### config.mk
export PLATFORM = ihp-sg13g2
export DESIGN_NAME = jacobi_row_accumulator
export DESIGN_NICKNAME = d
export VERILOG_FILES = /design/src/rtl/jacobi_pkg.sv /design/src/rtl/issue_tracker.sv /design/src/rtl/jacobi_row_accumulator.sv
export SDC_FILE = /design/constraint.sdc
export NUM_CORES = 1
export LEC_CHECK = 0
export BUFFER_PORTS_ARGS = -buffer_cell sg13g2_buf_4
export CAP_MARGIN = 20
export CORE_MARGIN = 20
export CORE_UTILIZATION = 54
export CTS_BUF_LIST = sg13g2_buf_8 sg13g2_buf_16
export DETAILED_ROUTE_END_ITERATION = 10
export PLACE_DENSITY = 0.83
export SLEW_MARGIN = 10
export SYNTH_ARGS = -nofsm -noshare
export SYNTH_HDL_FRONTEND = slang
export SYNTH_SLANG_ARGS = --single-unit
export TNS_END_PERCENT = 5
### constraint.sdc
create_clock -name clk -period 1.5 [get_ports clk]
set_clock_uncertainty 0.2 [all_clocks]
set_input_delay 0.225 -clock clk [delete_from_list [all_inputs] [get_ports clk]]
set_output_delay 0.225 -clock clk [all_outputs]
set_load 0.005 [all_outputs]
### src/rtl/jacobi_pkg.sv
`default_nettype none
// ============================================================================
// Module      : jacobi_pkg
// Description : Shared constants, types and helpers for the Jacobi cluster
//               row-reduction stage.
// Revision    : 1.0 - initial release
// ============================================================================
package jacobi_pkg;

  // IEEE-754 single precision word layout
  localparam int FP_W     = 32;
  localparam int SIGN_BIT = 31;

  typedef logic [FP_W-1:0] fp_t;

  localparam fp_t FP_POS_ZERO = 32'h0000_0000;

  // Row accumulator controller states
  localparam logic [1:0] c_st_accum = 2'd0;
  localparam logic [1:0] c_st_drain = 2'd1;
  localparam logic [1:0] c_st_out   = 2'd2;

  // Apply the optional sign flip and canonicalise both zeros to +0 so the
  // adder never sees -0 and a lone -0 element reduces to +0.
  function automatic fp_t make_elem(input fp_t data, input logic neg);
    fp_t r;
    if (data[SIGN_BIT-1:0] == '0) begin
      r = FP_POS_ZERO;
    end else begin
      r = {data[SIGN_BIT] ^ neg, data[SIGN_BIT-1:0]};
    end
    return r;
  endfunction

endpackage : jacobi_pkg
`default_nettype wire

### src/rtl/issue_tracker.sv
`default_nettype none
// ============================================================================
// Module      : issue_tracker
// Description : Tracks operand pairs travelling through the external pipelined
//               adder. A LAT-deep tag shift register flags the cycle in which
//               each result returns; a counter holds the number in flight.
// Revision    : 1.0 - initial release
// ============================================================================
module issue_tracker #(
  parameter int LAT   = 6,
  parameter int CNT_W = 4
) (
  input  logic             clk,
  input  logic             rst,
  input  logic             issue,
  output logic             ret_v,
  output logic [CNT_W-1:0] inflight
);

  logic [LAT-1:0]   r_tags;
  logic [CNT_W-1:0] r_inflight;

  generate
    if (LAT == 1) begin : g_lat_one
      // Single-stage adder: the tag returns on the cycle after issue
      always_ff @(posedge clk) begin
        if (!rst) begin
          r_tags <= '0;
        end else begin
          r_tags <= issue;
        end
      end
    end else begin : g_lat_multi
      // Tag enters at bit 0 on issue and reaches bit LAT-1 with its result
      always_ff @(posedge clk) begin
        if (!rst) begin
          r_tags <= '0;
        end else begin
          r_tags <= {r_tags[LAT-2:0], issue};
        end
      end
    end
  endgenerate

  // In-flight count: +1 per issue, -1 per return, unchanged when both occur
  always_ff @(posedge clk) begin
    if (!rst) begin
      r_inflight <= '0;
    end else begin
      case ({issue, ret_v})
        2'b10:   r_inflight <= r_inflight + CNT_W'(1);
        2'b01:   r_inflight <= r_inflight - CNT_W'(1);
        default: r_inflight <= r_inflight;
      endcase
    end
  end

  assign ret_v    = r_tags[LAT-1];
  assign inflight = r_inflight;

endmodule : issue_tracker
`default_nettype wire

### src/rtl/jacobi_row_accumulator.sv
`default_nettype none
// ============================================================================
// Module      : jacobi_row_accumulator
// Description : Reduces one row of IEEE-754 products to a single sum by
//               pairing incoming elements and returning adder results around
//               an external pipelined adder, then hands the row sum
//               downstream with a valid/ready handshake.
// Revision    : 1.0 - initial release
// ============================================================================
module jacobi_row_accumulator
  import jacobi_pkg::*;
#(
  parameter int LAT   = 6,
  parameter int CNT_W = 4
) (
  input  logic        clk,
  input  logic        rst,
  input  logic        in_valid,
  output logic        in_ready,
  input  logic [31:0] in_data,
  input  logic        in_neg,
  input  logic        in_last,
  output logic [31:0] add_a,
  output logic [31:0] add_b,
  output logic        add_op,
  output logic        add_ce,
  input  logic [31:0] add_result,
  output logic        sum_valid,
  input  logic        sum_ready,
  output logic [31:0] sum_data
);

  logic [1:0]       r_state;
  fp_t              r_pend;
  logic             r_pend_v;
  logic             r_sum_valid;
  fp_t              r_sum_data;

  fp_t              w_elem;
  fp_t              w_src;
  fp_t              w_op_a;
  fp_t              w_op_b;
  fp_t              w_pend_val;
  logic             w_take_e;
  logic             w_ret_v;
  logic             w_issue;
  logic             w_issue_q;
  logic             w_pend_load;
  logic             w_pend_clr;
  logic             w_done;
  logic [CNT_W-1:0] w_inflight;

  issue_tracker #(
    .LAT   (LAT),
    .CNT_W (CNT_W)
  ) u_issue (
    .clk      (clk),
    .rst      (rst),
    .issue    (w_issue),
    .ret_v    (w_ret_v),
    .inflight (w_inflight)
  );

  assign w_elem   = make_elem(in_data, in_neg);
  assign in_ready = (r_state == c_st_accum);
  assign w_take_e = in_valid & in_ready;

  // Combine two available sources into an adder issue, or park a lone source
  always_comb begin
    w_issue     = 1'b0;
    w_op_a      = r_pend;
    w_op_b      = w_elem;
    w_src       = w_elem;
    w_pend_load = 1'b0;
    w_pend_clr  = 1'b0;
    w_pend_val  = w_elem;
    if (w_ret_v && w_take_e) begin
      // Returning result pairs with the new element; pend is untouched
      w_issue = 1'b1;
      w_op_a  = add_result;
      w_op_b  = w_elem;
    end else if (w_ret_v || w_take_e) begin
      w_src = w_ret_v ? add_result : w_elem;
      if (r_pend_v) begin
        w_issue    = 1'b1;
        w_op_a     = r_pend;
        w_op_b     = w_src;
        w_pend_clr = 1'b1;
      end else begin
        w_pend_load = 1'b1;
        w_pend_val  = w_src;
      end
    end
  end

  // Row is fully reduced once only the parked value remains
  assign w_done = (r_state == c_st_drain) && r_pend_v &&
                  (w_inflight == '0) && !w_ret_v;

  // Operands are presented in the issue cycle; idle and reset drive zeros
  assign w_issue_q = w_issue & rst;
  assign add_a     = w_issue_q ? w_op_a : FP_POS_ZERO;
  assign add_b     = w_issue_q ? w_op_b : FP_POS_ZERO;
  assign add_op    = 1'b0;
  assign add_ce    = rst;

  // Parked operand register
  always_ff @(posedge clk) begin
    if (!rst) begin
      r_pend   <= FP_POS_ZERO;
      r_pend_v <= 1'b0;
    end else begin
      if (w_pend_load) begin
        r_pend   <= w_pend_val;
        r_pend_v <= 1'b1;
      end else if (w_pend_clr || w_done) begin
        r_pend_v <= 1'b0;
      end
    end
  end

  // Row controller: accept elements, drain the adder, present the sum
  always_ff @(posedge clk) begin
    if (!rst) begin
      r_state     <= c_st_accum;
      r_sum_valid <= 1'b0;
      r_sum_data  <= FP_POS_ZERO;
    end else begin
      case (r_state)
        c_st_accum: begin
          if (w_take_e && in_last) begin
            r_state <= c_st_drain;
          end
        end
        c_st_drain: begin
          if (w_done) begin
            r_state     <= c_st_out;
            r_sum_data  <= r_pend;
            r_sum_valid <= 1'b1;
          end
        end
        c_st_out: begin
          if (sum_ready) begin
            r_state     <= c_st_accum;
            r_sum_valid <= 1'b0;
          end
        end
        default: begin
          r_state     <= c_st_accum;
          r_sum_valid <= 1'b0;
        end
      endcase
    end
  end

  assign sum_valid = r_sum_valid;
  assign sum_data  = r_sum_data;

endmodule : jacobi_row_accumulator
`default_nettype wire

### ihp-sg13g2_excerpts/config.mk
# Excerpt of ihp-sg13g2/config.mk
# A value set with ?= is a default, which the design's own settings replace.
export DONT_USE_CELLS += \
sg13g2_lgcp_1 \
sg13g2_sighold \
sg13g2_slgcp_1 \
sg13g2_dfrbp_2
export IO_PLACER_V ?= Metal2
export IO_PLACER_H ?= Metal3
export CORE_MARGIN ?= 17.5
export PLACE_DENSITY ?= 0.65
export MIN_ROUTING_LAYER    ?= Metal2
export MAX_ROUTING_LAYER    ?= Metal5
### ihp-sg13g2_excerpts/tech.lef
# Excerpt of ihp-sg13g2/lef/sg13g2_tech.lef
LAYER Metal2
  TYPE ROUTING ;
  DIRECTION VERTICAL ;
  PITCH 0.48 ;
  WIDTH 0.20 ;
END Metal2
LAYER Metal3
  TYPE ROUTING ;
  DIRECTION HORIZONTAL ;
  PITCH 0.42 ;
  WIDTH 0.20 ;
END Metal3
LAYER Metal4
  TYPE ROUTING ;
  DIRECTION VERTICAL ;
  PITCH 0.48 ;
  WIDTH 0.20 ;
END Metal4
LAYER Metal5
  TYPE ROUTING ;
  DIRECTION HORIZONTAL ;
  PITCH 0.42 ;
  WIDTH 0.20 ;
END Metal5
# Excerpt of ihp-sg13g2/lef/sg13g2_stdcell.lef
SITE CoreSite
  CLASS CORE ;
  SIZE 0.48 BY 3.78 ;
END CoreSite
### ihp-sg13g2_excerpts/setRC.tcl
# Excerpt of ihp-sg13g2/setRC.tcl
# Resistance in kohm and capacitance in pF, per um of wire. Final timing uses extracted values instead.
set_layer_rc -layer Metal2 -resistance 2.53519E-03 -capacitance 1.69121E-04
set_layer_rc -layer Metal3 -resistance 1.54329E-03 -capacitance 1.82832E-04
set_layer_rc -layer Metal4 -resistance 6.31424E-04 -capacitance 1.66454E-04
set_layer_rc -layer Metal5 -resistance 6.84051E-04 -capacitance 8.57431E-05
set_wire_rc -signal -resistance 2.07259E-03 -capacitance 1.73072E-04
set_wire_rc -clock -resistance 2.48603E-03 -capacitance 1.44812E-04
### ihp-sg13g2_excerpts/cells.lib
/* Excerpt of the cell library that the flow read, with its values unchanged. It holds, for a
   selection of cell families, the type with the most instances after synthesis of the first run. It
   also covers part of the worst setup path after layout of the first run. Some of that path's arcs
   have their delay table, in full. Other cells, attributes and tables are omitted. */
/* ihp-sg13g2/lib/sg13g2_stdcell_typ_1p20V_25C.lib */
library (sg13g2_stdcell_typ_1p20V_25C) {
  delay_model : table_lookup;
  capacitive_load_unit (1,pf);
  leakage_power_unit : "1pW";
  time_unit : "1ns";
  voltage_unit : "1V";
  nom_temperature : 25;
  nom_voltage : 1.2;
  operating_conditions (sg13g2_stdcell_typ_1p20V_25C) {
    process : 1;
    temperature : 25;
    voltage : 1.2;
  }
  lu_table_template (TIMING_DELAY_7x7ds1) {
    variable_1 : input_net_transition;
    variable_2 : total_output_net_capacitance;
  }
  cell (sg13g2_a21oi_1) {
    area : 9.072;
    cell_leakage_power : 114.477;
    pin (Y) {
      direction : "output";
      function : "!((A1*A2)+B1)";
      max_capacitance : 0.3;
    }
    pin (A1) {
      direction : "input";
      capacitance : 0.00301392;
    }
    pin (A2) {
      direction : "input";
      capacitance : 0.00304949;
    }
    pin (B1) {
      direction : "input";
      capacitance : 0.00287829;
    }
  }
  cell (sg13g2_buf_16) {
    area : 45.36;
    pin (X) {
      direction : "output";
      function : "A";
      max_capacitance : 4.8;
      timing () {
        related_pin : "A";
        timing_sense : positive_unate;
        timing_type : combinational;
        cell_fall (TIMING_DELAY_7x7ds1) {
          index_1 ("0.0186, 0.0966, 0.174, 0.3294, 0.6408, 1.263, 2.5074");
          index_2 ("0.001, 0.3744, 0.624, 1.0368, 1.728, 2.88, 4.8");
          values ( \
            "0.0631229, 0.12956, 0.165312, 0.223308, 0.320019, 0.480939, 0.749005", \
            "0.100157, 0.167888, 0.203552, 0.261638, 0.358405, 0.519348, 0.78702", \
            "0.124746, 0.194519, 0.230303, 0.288416, 0.385101, 0.546034, 0.813954", \
            "0.160312, 0.234926, 0.270804, 0.328902, 0.425571, 0.586231, 0.854067", \
            "0.208986, 0.292811, 0.329244, 0.386726, 0.482565, 0.643289, 0.910704", \
            "0.26891, 0.367907, 0.406347, 0.464199, 0.560185, 0.719694, 0.985989", \
            "0.346639, 0.465055, 0.50836, 0.569306, 0.66554, 0.826143, 1.0922" \
          );
        }
      }
    }
    pin (A) {
      direction : "input";
      capacitance : 0.0170499;
    }
  }
  cell (sg13g2_dfrbpq_1) {
    area : 48.9888;
    cell_leakage_power : 510.516;
    pin (Q) {
      direction : "output";
      function : "IQ";
      max_capacitance : 0.3;
    }
    pin (CLK) {
      direction : "input";
      capacitance : 0.00276968;
    }
    pin (D) {
      direction : "input";
      capacitance : 0.00141962;
    }
    pin (RESET_B) {
      direction : "input";
      capacitance : 0.00508666;
    }
    ff (IQ,IQN) {
      clear : "RESET_B'";
      clocked_on : "CLK";
      next_state : "D";
    }
  }
  cell (sg13g2_nand2_1) {
    area : 7.2576;
    cell_leakage_power : 81.2456;
    pin (Y) {
      direction : "output";
      function : "!(A*B)";
      max_capacitance : 0.3;
    }
    pin (A) {
      direction : "input";
      capacitance : 0.00288593;
    }
    pin (B) {
      direction : "input";
      capacitance : 0.00297812;
    }
  }
  cell (sg13g2_or2_2) {
    area : 10.8864;
    pin (X) {
      direction : "output";
      function : "(A+B)";
      max_capacitance : 0.6;
      timing () {
        related_pin : "B";
        timing_sense : positive_unate;
        timing_type : combinational;
        cell_fall (TIMING_DELAY_7x7ds1) {
          index_1 ("0.0186, 0.0966, 0.174, 0.3294, 0.6408, 1.263, 2.5074");
          index_2 ("0.001, 0.0468, 0.078, 0.1296, 0.216, 0.36, 0.6");
          values ( \
            "0.114227, 0.192783, 0.230313, 0.28951, 0.386192, 0.54599, 0.811806", \
            "0.148559, 0.22736, 0.2652, 0.324328, 0.421035, 0.580968, 0.846809", \
            "0.176515, 0.256731, 0.294816, 0.354135, 0.450781, 0.610824, 0.877017", \
            "0.219867, 0.303475, 0.341551, 0.401037, 0.49833, 0.658425, 0.924494", \
            "0.281916, 0.373075, 0.412187, 0.471538, 0.568074, 0.727133, 0.992667", \
            "0.362226, 0.467193, 0.507956, 0.569765, 0.664745, 0.82299, 1.08894", \
            "0.469712, 0.595083, 0.641605, 0.70499, 0.803048, 0.961606, 1.22599" \
          );
        }
      }
    }
    pin (A) {
      direction : "input";
      capacitance : 0.00245609;
    }
    pin (B) {
      direction : "input";
      capacitance : 0.00228363;
    }
  }
}
* The excerpt's cells in the synthesized netlist of the first run
Cells by type:
- nand2_1 | number 163, total area 1183.0 sq um
- a21oi_1 | number 102, total area 925.3 sq um
- dfrbpq_1 | number 78, total area 3821.1 sq um
- buf_16 | number 1, total area 45.4 sq um
- types not in the excerpt (31) | number 302, total area 3314.8 sq um
- total | number 646, total area 9289.6 sq um

* Slew, load and delay along the final worst setup path of the first run
Loads are pin plus wire capacitance. Wire resistance can move a delay away from a plain table lookup.
Launch: path type register -> output, clock arrival at the launching flip-flop 0.2929 ns
Arc by arc:
- dfrbpq_1 | arc CLK to Q, transitions rise to fall, wire delay to the input 0.0000 ns, input slew 0.0306 ns, fanout 2, output load 0.0164 pF, cell delay 0.1975 ns, arrival at the output 0.4904 ns
- or2_2 | arc B to X, transitions fall to fall, wire delay to the input 0.0004 ns, input slew 0.0583 ns, fanout 3, output load 0.0479 pF, cell delay 0.2114 ns, arrival at the output 0.7022 ns
- inv_8 | arc A to Y, transitions fall to rise, wire delay to the input 0.0005 ns, input slew 0.0968 ns, fanout 3, output load 0.0261 pF, cell delay 0.0430 ns, arrival at the output 0.7457 ns
- nand3_1 | arc C to Y, transitions rise to fall, wire delay to the input 0.0002 ns, input slew 0.0335 ns, fanout 2, output load 0.0129 pF, cell delay 0.1344 ns, arrival at the output 0.8804 ns
- buf_2 | arc A to X, transitions fall to fall, wire delay to the input 0.0002 ns, input slew 0.1344 ns, fanout 1, output load 0.0094 pF, cell delay 0.1207 ns, arrival at the output 1.0013 ns
- buf_8 | arc A to X, transitions fall to fall, wire delay to the input 0.0000 ns, input slew 0.0312 ns, fanout 6, output load 0.0627 pF, cell delay 0.0904 ns, arrival at the output 1.0918 ns
- buf_16 | arc A to X, transitions fall to fall, wire delay to the input 0.0010 ns, input slew 0.0379 ns, fanout 6, output load 0.0599 pF, cell delay 0.0824 ns, arrival at the output 1.1752 ns
- buf_2 | arc A to X, transitions fall to fall, wire delay to the input 0.0007 ns, input slew 0.0271 ns, fanout 4, output load 0.0219 pF, cell delay 0.0930 ns, arrival at the output 1.2688 ns
- nand2_1 | arc B to Y, transitions fall to rise, wire delay to the input 0.0002 ns, input slew 0.0453 ns, fanout 1, output load 0.0132 pF, cell delay 0.0733 ns, arrival at the output 1.3423 ns
- a21oi_2 | arc A1 to Y, transitions rise to fall, wire delay to the input 0.0004 ns, input slew 0.0722 ns, fanout 1, output load 0.0160 pF, cell delay 0.0901 ns, arrival at the output 1.4327 ns
- buf_8 | arc A to X, transitions fall to fall, wire delay to the input 0.0004 ns, input slew 0.0700 ns, fanout 1, output load 0.0087 pF, cell delay 0.0903 ns, arrival at the output 1.5233 ns
End of the path: arrival time 1.5235 ns, required time 1.0750 ns, setup slack -0.4485 ns

==> qor.csv, run 1 <==
stage,metric,value,unit
floorplan,DIE AREA,29300,µm²
worst_setup_path,worst-path cell chain,"or2_2, inv_8, nand3_1, buf_2, buf_8, buf_16, buf_2, nand2_1, a21oi_2, buf_8",
floorplan,core area,16300,µm²
logic_synthesis,Mapped Cells,646,
routing,initial DRC count,915,
routing,Remaining DRCs,0,
clock_network,TritonCTS clock tree,built,
placed_design,Routability Congestion,0.573,
outcome,run status,finished with violations,
outcome,failing checks,"fanout limit, setup timing",
worst_setup_path,Crit-path slowest cell,or2_2,
floorplan,row cnt,33,
grt,initial antenna violation count,0,
logic_synthesis,Mapped Area,9290,µm²
placed_design,Detailed Place HPWL,21.4,mm
grt,pin count of the biggest net entering global routing,17,
pwr,Clock Power Share,38.3,%
grt,"Remaining Overflow, GRT",0,
grt,GRT Overall Usage,15.1,%
routing,Vias/cell,7.25,
sta,minimum clock period,1.95,ns
worst_setup_path,Max stage delay on crit path,0.21,ns
cells_and_area,fraction of layout cells with a size suffix above 1,35.9,%
placed_design,PortBufs,168,
cells_and_area,nets,1067,
sta,post-route clock period utilization,130,%
worst_setup_path,Worst Path Required,1.07,ns
worst_setup_path,worst-path fanout max,6,
sta,final setup fails,90,
floorplan,die height,171,µm
worst_setup_path,Worst setup EP type,primary output,
pwr,Leak,265,nW
flow_run,Max Cap Viol,0,
floorplan,Die Wd,171,µm
grt,first-pass GRT wire length,48.9,mm
sta,RSZ-0062 raised after global routing,yes,
logic_synthesis,Yosys top cell area share,41.1,%
floorplan,Tapcells,0,
pwr,VDD IR max,0.00488,V
worst_setup_path,crit path DAT,1.52,ns
clock_network,Clock Sinks,78,
logic_synthesis,synthesized flop and latch total,78,
sta,Fin Hold WS,0.0113,ns
sta,Slew @ Worst Pin,0.342,ns
clock_network,clk slew on worst S/H paths,0.03,ns
pwr,Int Pwr,0.00493,W
pwr,Gate power share,12.9,%
clock_network,Root Buffer,buf_8,
grt,vias in the first global route,6469,
floorplan,I/O Pins,170,
logic_synthesis,yosys warns,1,
logic_synthesis,Synth cell types,35,
worst_hold_path,worst min path class,in2reg,
sta,setup TNS,-27.61,ns
logic_synthesis,most frequent cell after synthesis,nand2_1,
routing,via count,7231,
routing,DR WL/cell,39.6,µm
sta,final worst setup slack,-0.448,ns
logic_synthesis,Most used DFF post-synth,dfrbpq_1,
sta,final hold violation count,0,
clock_network,maximum buffer depth of the clock tree,2,
sta,"Slew Viols, Final",0,
logic_synthesis,Avg Inst Size Synth,14.4,µm²
routing,DRT Pass-1 Iters,5,
floorplan,Starting Density,57.0,%
pwr,sequential power share,48.8,%
pwr,pwr dens,407,nW/µm²
cells_and_area,antenna cells,0,
clock_network,worst-skew pair later-pin latency,0.30,ns
routing,WL final,39.5,mm
worst_setup_path,Setup crit start kind,flop,
cells_and_area,Synth-to-Final Area Change,63.4,%
pwr,Sw Ratio,20.3,%
logic_synthesis,synth top area cells,"dfrbpq_1 41%, nand2_1 13%, a21oi_1 10%",
sta,Fmax,513,MHz
routing,Antenna Nets Post-Route,0,
sta,max-fanout violation count,1,
pwr,Switch Pwr,0.00126,W
worst_setup_path,CP Class,reg2out,
sta,Slew headroom,86.4,%
placed_design,dpl ws,-0.0945,ns
clock_network,number of buffers created by CTS,17,
logic_synthesis,sequential fraction of the synthesis area,41.1,%
clock_network,H-tree Lvls,4,
cells_and_area,Filler cells,366,
logic_synthesis,cell accounting for the most synthesized area,dfrbpq_1,
logic_synthesis,Synth top cells by count,"163 x nand2_1, 102 x a21oi_1, 78 x dfrbpq_1",
## through the flow
step / instances / cell area (µm²) / util [%] / power (W)
3_3_place_gp: 934 / 12700 / 78.1 / 0.00356
6_report: 997 / 15200 / 93.2 / 0.00618
4_1_cts: 992 / 14700 / 90.1 / 0.00598
2_1_floorplan: 723 / 9850 / - / 0.00334
3_5_place_dp: 934 / 12700 / 78.1 / 0.00359
5_1_grt: 997 / 15200 / 93.2 / 0.00629
## final cells by class
type / instances / area, µm² / share of cell area, %
repair buffers: 321 / 5000 / 32.9
multi-input cells: 492 / 4970 / 32.7
flip-flops and latches: 78 / 3830 / 25.2
clock buffers: 17 / 749 / 4.94
tie cells: 79 / 573 / 3.78
inverters: 8 / 56.2 / 0.371
clock inverters: 2 / 10.9 / 0.0717
## metal layers
metal   up-vias  wire length [µm]  global-route usage, %
Metal3      911             14500                   20.0
Metal1     2909                 -                      -
Metal5        -               183                      0
Metal4       34              7310                   3.91
Metal2     3377             17500                   39.1
## state kept, by name (all words and copies together) (netlist names)
name	count
r_pend	32
r_pend_v	1
r_state	2
sum_data	32
sum_valid	1
u_issue.inflight	4
u_issue.r_tags	6
## critical path: cells and delay by family, from the launching register on
family                 cells  cell delay, ns
flip-flops                 1            0.20
AO/OA/AOI/OAI              1            0.09
buffers and inverters      6            0.51
AND/OR/NAND/NOR            3            0.41
## path summary, 6_finish.rpt
check / startpoint / endpoint / slack, ns / depth (start not counted)
setup reg to reg: r_state[1]$_SDFFE_PN0P_ / r_pend[14]$_SDFFE_PN0P_ / -0.14 / 9
hold reg to reg: u_issue.r_tags[2]$_SDFF_PN0_ / u_issue.r_tags[3]$_SDFF_PN0_ / 0.07 / 1
setup / recovery: r_state[1]$_SDFFE_PN0P_ / add_a[10] / -0.45 / 10
hold / removal: add_result[23] / r_pend[23]$_SDFFE_PN0P_ / 0.01 / 3
## power by group through the flow
stage | logic (W) | registers (W) | clock network (W)
3_3_place_gp | 0.000538 | 0.00302 | 0
4_1_cts | 0.000655 | 0.00300 | 0.00232
5_1_grt | 0.000832 | 0.00302 | 0.00243
6_report | 0.000799 | 0.00302 | 0.00237
2_1_floorplan | 0.000334 | 0.00300 | 0
3_5_place_dp | 0.000559 | 0.00303 | 0
## logic make-up after synthesis
| family | count (synthesis) | synth area share (%) |
|---|---|---|
| muxes | 5 | 0.996 |
| buffers and inverters | 74 | 9.59 |
| xor gates and xnor gates | 1 | 0.156 |
| and+or+nand+nor | 341 | 31.6 |
| DFF | 78 | 41.1 |
| AOI/OAI and AO/OA | 145 | 16.4 |
| other | 2 | 0.156 |
## cells in the final DEF (no fill, tap or decap), types with 3 or more instances in the layout
cell           count
a21oi_2           63
nand2_1          151
buf_4            170
nor4_1             7
dfrbpq_2           3
dlygate4sd3_1     30
nor2_1            11
buf_8             52
nor2b_1           32
mux2_1             4
nand4_1            3
nand2_2           12
inv_1              9
tiehi             78
dfrbpq_1          75
a21o_2             3
a22oi_1            3
a221oi_1          33
and2_1             8
nor3_1            54
buf_2             12
buf_16            24
a21oi_1           40
nand3_1            3
nand2b_1          36
nor3_2            14
buf_1             50
## what timing repair did
action	in CTS	in global routing
resized for setup	95	65
endpoints found under the setup margin	88	131
endpoints found under the hold margin	21	0
setup buffers	9	5
pin swaps	5	22
hold buffers	30	0
Power figures use the tool's default switching activity.
==> inputs of run 2 (changes only) <==
RECOVER_POWER = 50   (was default)
==> run 2 against run 1 <==
  * The flow still finishes with violations (fanout limit, setup timing)
  * Sequential cell count did not move
  * Clock power barely moved
  * First-iteration DRC count rose by 2.2%
  * Die area did not move
  * Largest cell class is now multi-input gates
==> qor.csv, run 2 (synthesis gave the netlist of run 1 again) <==
stage,metric,value,unit,change
floorplan,Starting Density,57.0,%,unchanged
clock_network,clk slew on worst S/H paths,0.03,ns,about the same
worst_setup_path,Reg-to-Reg End,r_pend[14]$_SDFFE_PN0P_,,unchanged
routing,Remaining DRCs,0,,unchanged
cells_and_area,fraction of layout cells with a size suffix above 1,32.4,%,was 35.9%
clock_network,TritonCTS clock tree,built,,unchanged
cells_and_area,antenna cells,0,,unchanged
floorplan,Tapcells,0,,unchanged
worst_setup_path,worst reg2reg startpoint,r_state[0]$_SDFFE_PN0P_,,was r_state[1]$_SDFFE_PN0P_
pwr,Leak,261,nW,was 265 nW
pwr,Tot Pwr,0.00618,W,about the same
grt,GRT Overall Usage,15.1,%,unchanged
worst_setup_path,CP Class,reg2out,,unchanged
placed_design,Post-Place Cells,934,,unchanged
cells_and_area,nets,1067,,unchanged
placed_design,Detailed Place HPWL,21.4,mm,unchanged
pwr,pwr dens,409,nW/µm²,was 407 nW/µm²
clock_network,H-tree Lvls,4,,unchanged
worst_setup_path,Crit-path slowest cell,dfrbpq_2,,was or2_2
worst_setup_path,CP top delay family,buffers and inverters,,unchanged
placed_design,dpl ws,-0.0945,ns,unchanged
sta,final worst setup slack,-0.451,ns,was -0.448 ns
sta,post-route clock period utilization,130,%,about the same
sta,"Slew Viols, Final",0,,unchanged
sta,Slew headroom,85.5,%,was 86.4%
worst_setup_path,Setup crit start kind,flop,,unchanged
routing,Vias/cell,7.27,,was 7.25
routing,DRT Pass-1 Iters,5,,unchanged
cells_and_area,"most common cell after layout, fill and taps aside",nand2_1,,was buf_4
sta,max-fanout violation count,1,,unchanged
clock_network,Root Buffer,buf_8,,unchanged
pwr,Int Pwr,0.00492,W,was 0.00493 W
worst_hold_path,worst min path class,in2reg,,unchanged
sta,final hold violation count,0,,unchanged
worst_hold_path,worst hold path depth,3,,unchanged
placed_design,PortBufs,168,,unchanged
outcome,run status,finished with violations,,unchanged
grt,vias in the first global route,6469,,unchanged
clock_network,maximum buffer depth of the clock tree,2,,unchanged
worst_setup_path,worst-case reg-to-reg path depth,9,,unchanged
sta,RSZ-0062 raised after global routing,yes,,unchanged
outcome,failing checks,"fanout limit, setup timing",,unchanged
pwr,VDD IR max,0.00475,V,was 0.00488 V
floorplan,core area,16300,µm²,unchanged
grt,"Remaining Overflow, GRT",0,,unchanged
worst_setup_path,CP bufs+invs,4,,was 6
routing,initial DRC count,935,,was 915
clock_network,number of buffers created by CTS,17,,unchanged
sta,Fin Hold WS,0.0107,ns,was 0.0113 ns
grt,first-pass GRT wire length,48.9,mm,unchanged
routing,via count,7253,,"was 7,231"
grt,initial antenna violation count,0,,unchanged
sta,minimum clock period,1.95,ns,about the same
floorplan,Die Wd,171,µm,unchanged
sta,final setup fails,90,,unchanged
routing,Antenna Nets Post-Route,0,,unchanged
clock_network,Clock Sinks,78,,unchanged
cells_and_area,"non-filler cells, final",997,,unchanged
worst_setup_path,worst-path cell chain,"buf_2, nand2_1, a21oi_2, buf_8, buf_4, nand2_1, a21oi_2, buf_4",,"was or2_2, inv_8, nand3_1, buf_2, buf_8, buf_16, buf_2, nand2_1, a21oi_2, buf_8"
grt,pin count of the biggest net entering global routing,17,,unchanged
sta,Slew @ Worst Pin,0.364,ns,was 0.342 ns
pwr,Switch Pwr,0.00126,W,about the same
routing,WL final,39.5,mm,about the same
pwr,sequential power share,48.8,%,about the same
worst_setup_path,Reg2Reg Setup Slack,-0.16,ns,was -0.14 ns
worst_hold_path,hold endpoint,r_pend[23]$_SDFFE_PN0P_,,unchanged
routing,DR WL/cell,39.6,µm,about the same
worst_setup_path,Worst Path Required,1.07,ns,about the same
worst_setup_path,Worst setup EP type,primary output,,unchanged
clock_network,worst-skew pair later-pin latency,0.30,ns,about the same
worst_setup_path,Worst Setup SP,r_pend_v$_SDFFE_PN0P_,,was r_state[1]$_SDFFE_PN0P_
floorplan,I/O Pins,170,,unchanged
worst_setup_path,crit path DAT,1.53,ns,was 1.52 ns
floorplan,DIE AREA,29300,µm²,unchanged
flow_run,Max Cap Viol,0,,unchanged
worst_setup_path,Max stage delay on crit path,0.22,ns,was 0.21 ns
placed_design,Routability Congestion,0.573,,unchanged
pwr,Gate power share,12.9,%,about the same
floorplan,row cnt,33,,unchanged
cells_and_area,Synth-to-Final Area Change,62.9,%,was 63.4%
cells_and_area,most frequent cells in the layout,"151 x nand2_1, 135 x buf_4, 78 x tiehi",,"was 170 x buf_4, 151 x nand2_1, 78 x tiehi"
floorplan,die height,171,µm,unchanged
worst_setup_path,worst-path fanout max,7,,was 6
pwr,Clock Power Share,38.3,%,about the same
pwr,Sw Ratio,20.4,%,was 20.3%
sta,Fmax,513,MHz,about the same
worst_hold_path,min-delay src,add_result[23],,unchanged
[run 2: cell count changes in the layout (fill, tap and decap cells not counted)]
cell / change
buf_1: +6
buf_4: -35
dlygate4sd2_1: +29
[run 2: final cells by class]
cell class                      count  area, µm²
Clock buffer                       17        749
Clock inverter                      2       10.9
Fill cell                         372       1150
Inverter                            8       56.2
Multi-Input combinational cell    492       4970
Sequential cell                    78       3830
Tie cell                           79        573
Timing Repair Buffer              321       4950
[run 2: worst max-delay path by stage]
| stage | to | slack, ns | cells past startpoint |
|---|---|---|---|
| finish | add_b[11] | -0.45 | 8 |
| global route | add_a[10] | -0.51 | 10 |
| CTS | add_a[14] | -0.35 | 8 |
| detailed placement | add_a[14] | -0.09 | 8 |
| global placement | add_a[22] | -0.01 | 9 |
| floorplan | add_b[22] | 0.12 | 9 |
[run 2: worst register-to-register path, stage delays in order, from the launching register on]
cell and delay, ns:
dfrbpq_2 0.19, or2_2 0.21, inv_8 0.04, buf_8 0.07
buf_4 0.11, a21o_2 0.17, buf_8 0.11, buf_4 0.12
a221oi_1 0.11, nor3_1 0.16
[run 2: layer usage]
metal / global-route usage (%) / wire length (µm) / up-vias
Metal4: 3.91 / 7470 / 36
Metal2: 39.1 / 17500 / 3392
Metal3: 20.0 / 14300 / 915
Metal5: 0 / 265 / -
Metal1: - / - / 2910
[run 2: what timing repair did]
| action | in CTS | in global routing |
|---|---|---|
| resized for setup | 95 | 65 |
| endpoints found under the setup margin | 88 | 131 |
| setup buffers | 9 | 5 |
| hold endpoints to repair | 21 | 0 |
| pin swaps | 5 | 22 |
| hold buffers | 30 | 0 |
[run 2: through the flow]
stage / setup TNS [ns] / area [µm²] / util, %
2_1_floorplan: 0 / 9850 / -
3_3_place_gp: -0.0412 / 12700 / 78.1
3_5_place_dp: -2.84 / 12700 / 78.1
4_1_cts: -21.05 / 14700 / 90.1
5_1_grt: -32.93 / 15100 / 92.9
6_report: -27.53 / 15100 / 92.9
[run 2: power groups by stage]
| stage | registers, W | clock network (W) | logic, W |
|---|---|---|---|
| global route | 0.00302 | 0.00243 | 0.000829 |
| global placement | 0.00302 | 0 | 0.000538 |
| CTS | 0.00300 | 0.00232 | 0.000655 |
| floorplan | 0.00300 | 0 | 0.000334 |
| finish | 0.00302 | 0.00237 | 0.000796 |
| detailed placement | 0.00303 | 0 | 0.000559 |
==> inputs of run 3 (changes only) <==
--- a/constraint.sdc
+++ b/constraint.sdc
@@ -4,2 +4,2 @@
 set_output_delay 0.225 -clock clk [all_outputs]
-set_load 0.005 [all_outputs]
+set_load 0.01 [all_outputs]
==> run 3 against run 2 <==
  * The run still ends with fanout limit, setup timing unresolved
  * Highest routed layer unchanged
  * Utilization shrank 2.6 points
  * Largest cell class unchanged
  * Global-route usage shrank 2.1 points
  * Sequential share of layout area grew 0.71 points
  * Critical path type unchanged
  * Final cell count shrank 0.80%
  * Routed wire length shrank 12%
  * Worst hold slack gained 0.0027 ns
==> qor.csv, run 3 (synthesis gave the netlist of run 1 again) <==
stage,metric,value,unit,change
floorplan,die height,171,µm,unchanged
cells_and_area,"most common cell after layout, fill and taps aside",nand2_1,,unchanged
clock_network,clk slew on worst S/H paths,0.03,ns,about the same
pwr,Leak,274,nW,was 261 nW
clock_network,Root Buffer,buf_8,,unchanged
pwr,Switch Pwr,0.00120,W,was 0.00126 W
worst_setup_path,Crit-path slowest cell,a21o_2,,was dfrbpq_2
grt,pin count of the biggest net entering global routing,17,,unchanged
floorplan,row cnt,33,,unchanged
worst_setup_path,crit path DAT,1.51,ns,was 1.53 ns
grt,first-pass GRT wire length,42.4,mm,was 48.9 mm
pwr,Sw Ratio,19.7,%,was 20.4%
sta,Slew headroom,90.1,%,was 85.5%
worst_setup_path,worst-path cell chain,"or2_2, inv_8, nand3_1, a21o_2, buf_8, buf_1, a21oi_1, buf_4",,"was buf_2, nand2_1, a21oi_2, buf_8, buf_4, nand2_1, a21oi_2, buf_4"
worst_setup_path,Worst Path Required,1.07,ns,about the same
worst_setup_path,CP top delay family,buffers and inverters,,unchanged
worst_setup_path,Max stage delay on crit path,0.22,ns,about the same
pwr,pwr dens,415,nW/µm²,was 409 nW/µm²
sta,setup TNS,-24.01,ns,was -27.53 ns
routing,via count,6864,,"was 7,253"
placed_design,Detailed Place HPWL,21.0,mm,was 21.4 mm
pwr,sequential power share,49.4,%,was 48.8%
pwr,VDD IR max,0.00829,V,was 0.00475 V
cells_and_area,Synth-to-Final Area Change,58.3,%,was 62.9%
cells_and_area,Filler cells,423,,was 372
worst_hold_path,worst min path class,in2reg,,unchanged
routing,Antenna Nets Post-Route,0,,unchanged
pwr,Gate power share,12.1,%,was 12.9%
sta,max-fanout violation count,1,,unchanged
outcome,run status,finished with violations,,unchanged
clock_network,TritonCTS clock tree,built,,unchanged
cells_and_area,fraction of layout cells with a size suffix above 1,30.2,%,was 32.4%
clock_network,worst-skew pair later-pin latency,0.30,ns,about the same
sta,minimum clock period,1.93,ns,was 1.95 ns
placed_design,Routability Congestion,0.578,,was 0.573
clock_network,H-tree Lvls,4,,unchanged
sta,final setup fails,102,,was 90
outcome,failing checks,"fanout limit, setup timing",,unchanged
worst_setup_path,worst-path fanout max,6,,was 7
cells_and_area,antenna cells,0,,unchanged
cells_and_area,"non-filler cells, final",989,,was 997
grt,initial antenna violation count,0,,unchanged
floorplan,Starting Density,57.0,%,unchanged
flow_run,Max Cap Viol,0,,unchanged
sta,post-route clock period utilization,129,%,was 130%
clock_network,number of buffers created by CTS,17,,unchanged
routing,Metal2 wire length,17.2,mm,was 17.5 mm
pwr,Tot Pwr,0.00610,W,was 0.00618 W
routing,Remaining DRCs,0,,unchanged
routing,WL final,34.9,mm,was 39.5 mm
worst_setup_path,Critical Path Stages,8,,unchanged
floorplan,DIE AREA,29300,µm²,unchanged
floorplan,Die Wd,171,µm,unchanged
routing,Vias/cell,6.94,,was 7.27
cells_and_area,nets,1059,,"was 1,067"
routing,Metal3 wire length,12.8,mm,was 14.3 mm
pwr,Int Pwr,0.00489,W,was 0.00492 W
routing,DRT Pass-1 Iters,5,,unchanged
worst_setup_path,Setup crit start kind,flop,,unchanged
routing,Metal4 Wirelength,4.84,mm,was 7.47 mm
sta,"Slew Viols, Final",0,,unchanged
routing,initial DRC count,699,,was 935
pwr,Clock Power Share,38.5,%,was 38.3%
sta,final worst setup slack,-0.430,ns,was -0.451 ns
worst_setup_path,CP Class,reg2out,,unchanged
grt,"Remaining Overflow, GRT",0,,unchanged
placed_design,PortBufs,168,,unchanged
clock_network,Clock Sinks,78,,unchanged
clock_network,maximum buffer depth of the clock tree,2,,unchanged
placed_design,Post-Place Cells,936,,was 934
worst_setup_path,CP bufs+invs,4,,unchanged
worst_setup_path,Worst setup EP type,primary output,,unchanged
cells_and_area,most frequent cells in the layout,"159 x nand2_1, 123 x buf_4, 78 x tiehi",,"was 151 x nand2_1, 135 x buf_4, 78 x tiehi"
sta,Fmax,518,MHz,was 513 MHz
sta,Fin Hold WS,0.0134,ns,was 0.0107 ns
worst_setup_path,worst-case reg-to-reg path depth,6,,was 9
worst_hold_path,worst hold path depth,3,,unchanged
sta,Slew @ Worst Pin,0.249,ns,was 0.364 ns
floorplan,I/O Pins,170,,unchanged
grt,vias in the first global route,5716,,"was 6,469"
floorplan,core area,16300,µm²,unchanged
sta,RSZ-0062 raised after global routing,yes,,unchanged
sta,final hold violation count,0,,unchanged
floorplan,Tapcells,0,,unchanged
grt,GRT Overall Usage,13.0,%,was 15.1%
routing,DR WL/cell,35.2,µm,was 39.6 µm
run 3: per-stage QoR:
step / utilization, % / worst slack [ns] / cell area, µm²
after detailed placement: 78.1 / -0.0732 / 12700
after floorplan: - / 0.0901 / 9850
after global routing: 90.3 / -0.510 / 14700
after global placement: 78.1 / -0.0288 / 12700
final: 90.3 / -0.430 / 14700
after CTS: 86.0 / -0.331 / 14000
run 3: tightest hold or removal path, stage by stage:
cell and delay [ns]:
buf_4 0.06, a221oi_1 0.14, nor3_2 0.04
run 3: power by group through the flow:
stage,Combinational [W],Sequential [W],Clock (W)
after floorplan,0.000339,0.00300,0
after global placement,0.000546,0.00302,0
after detailed placement,0.000564,0.00302,0
after CTS,0.000617,0.00300,0.00233
after global routing,0.000775,0.00301,0.00243
final,0.000738,0.00301,0.00235
run 3: layout make-up:
type	count	area, µm²	share of cell area, %
repair buffers	313	4590	31.2
multi-input cells	492	4900	33.3
clock inverters	2	10.9	0.0740
clock buffers	17	749	5.10
flip-flops and latches	78	3820	26.0
tie cells	79	573	3.90
inverters	8	56.2	0.382
run 3: final timing paths:
check                                                   from                           end  slack, ns
worst min-delay path                           add_result[4]        r_pend[4]$_SDFFE_PN0P_       0.01
worst min register to register  u_issue.r_tags[2]$_SDFF_PN0_  u_issue.r_tags[3]$_SDFF_PN0_       0.06
worst max-delay path                 r_state[1]$_SDFFE_PN0P_                     add_b[26]      -0.43
worst max register to register         r_pend_v$_SDFFE_PN0P_      sum_data[6]$_SDFFE_PN0P_      -0.10
run 3: metal layers:
metal / vias to the layer above / global-route usage (%) / part of all wire, %
Metal1: 2899 / - / -
Metal4: 16 / 0.973 / 14
Metal2: 3267 / 36.4 / 49
Metal3: 682 / 17.0 / 37
Metal5: - / 0 / 0.14
run 3: timing repair:
item                                    in CTS  in global routing
gates resized for setup                     21                115
endpoints found under the hold margin       18                  0
setup buffers                                1                  8
hold buffers                                25                  0
pin swaps                                    1                 17
endpoints found under the setup margin      72                 99
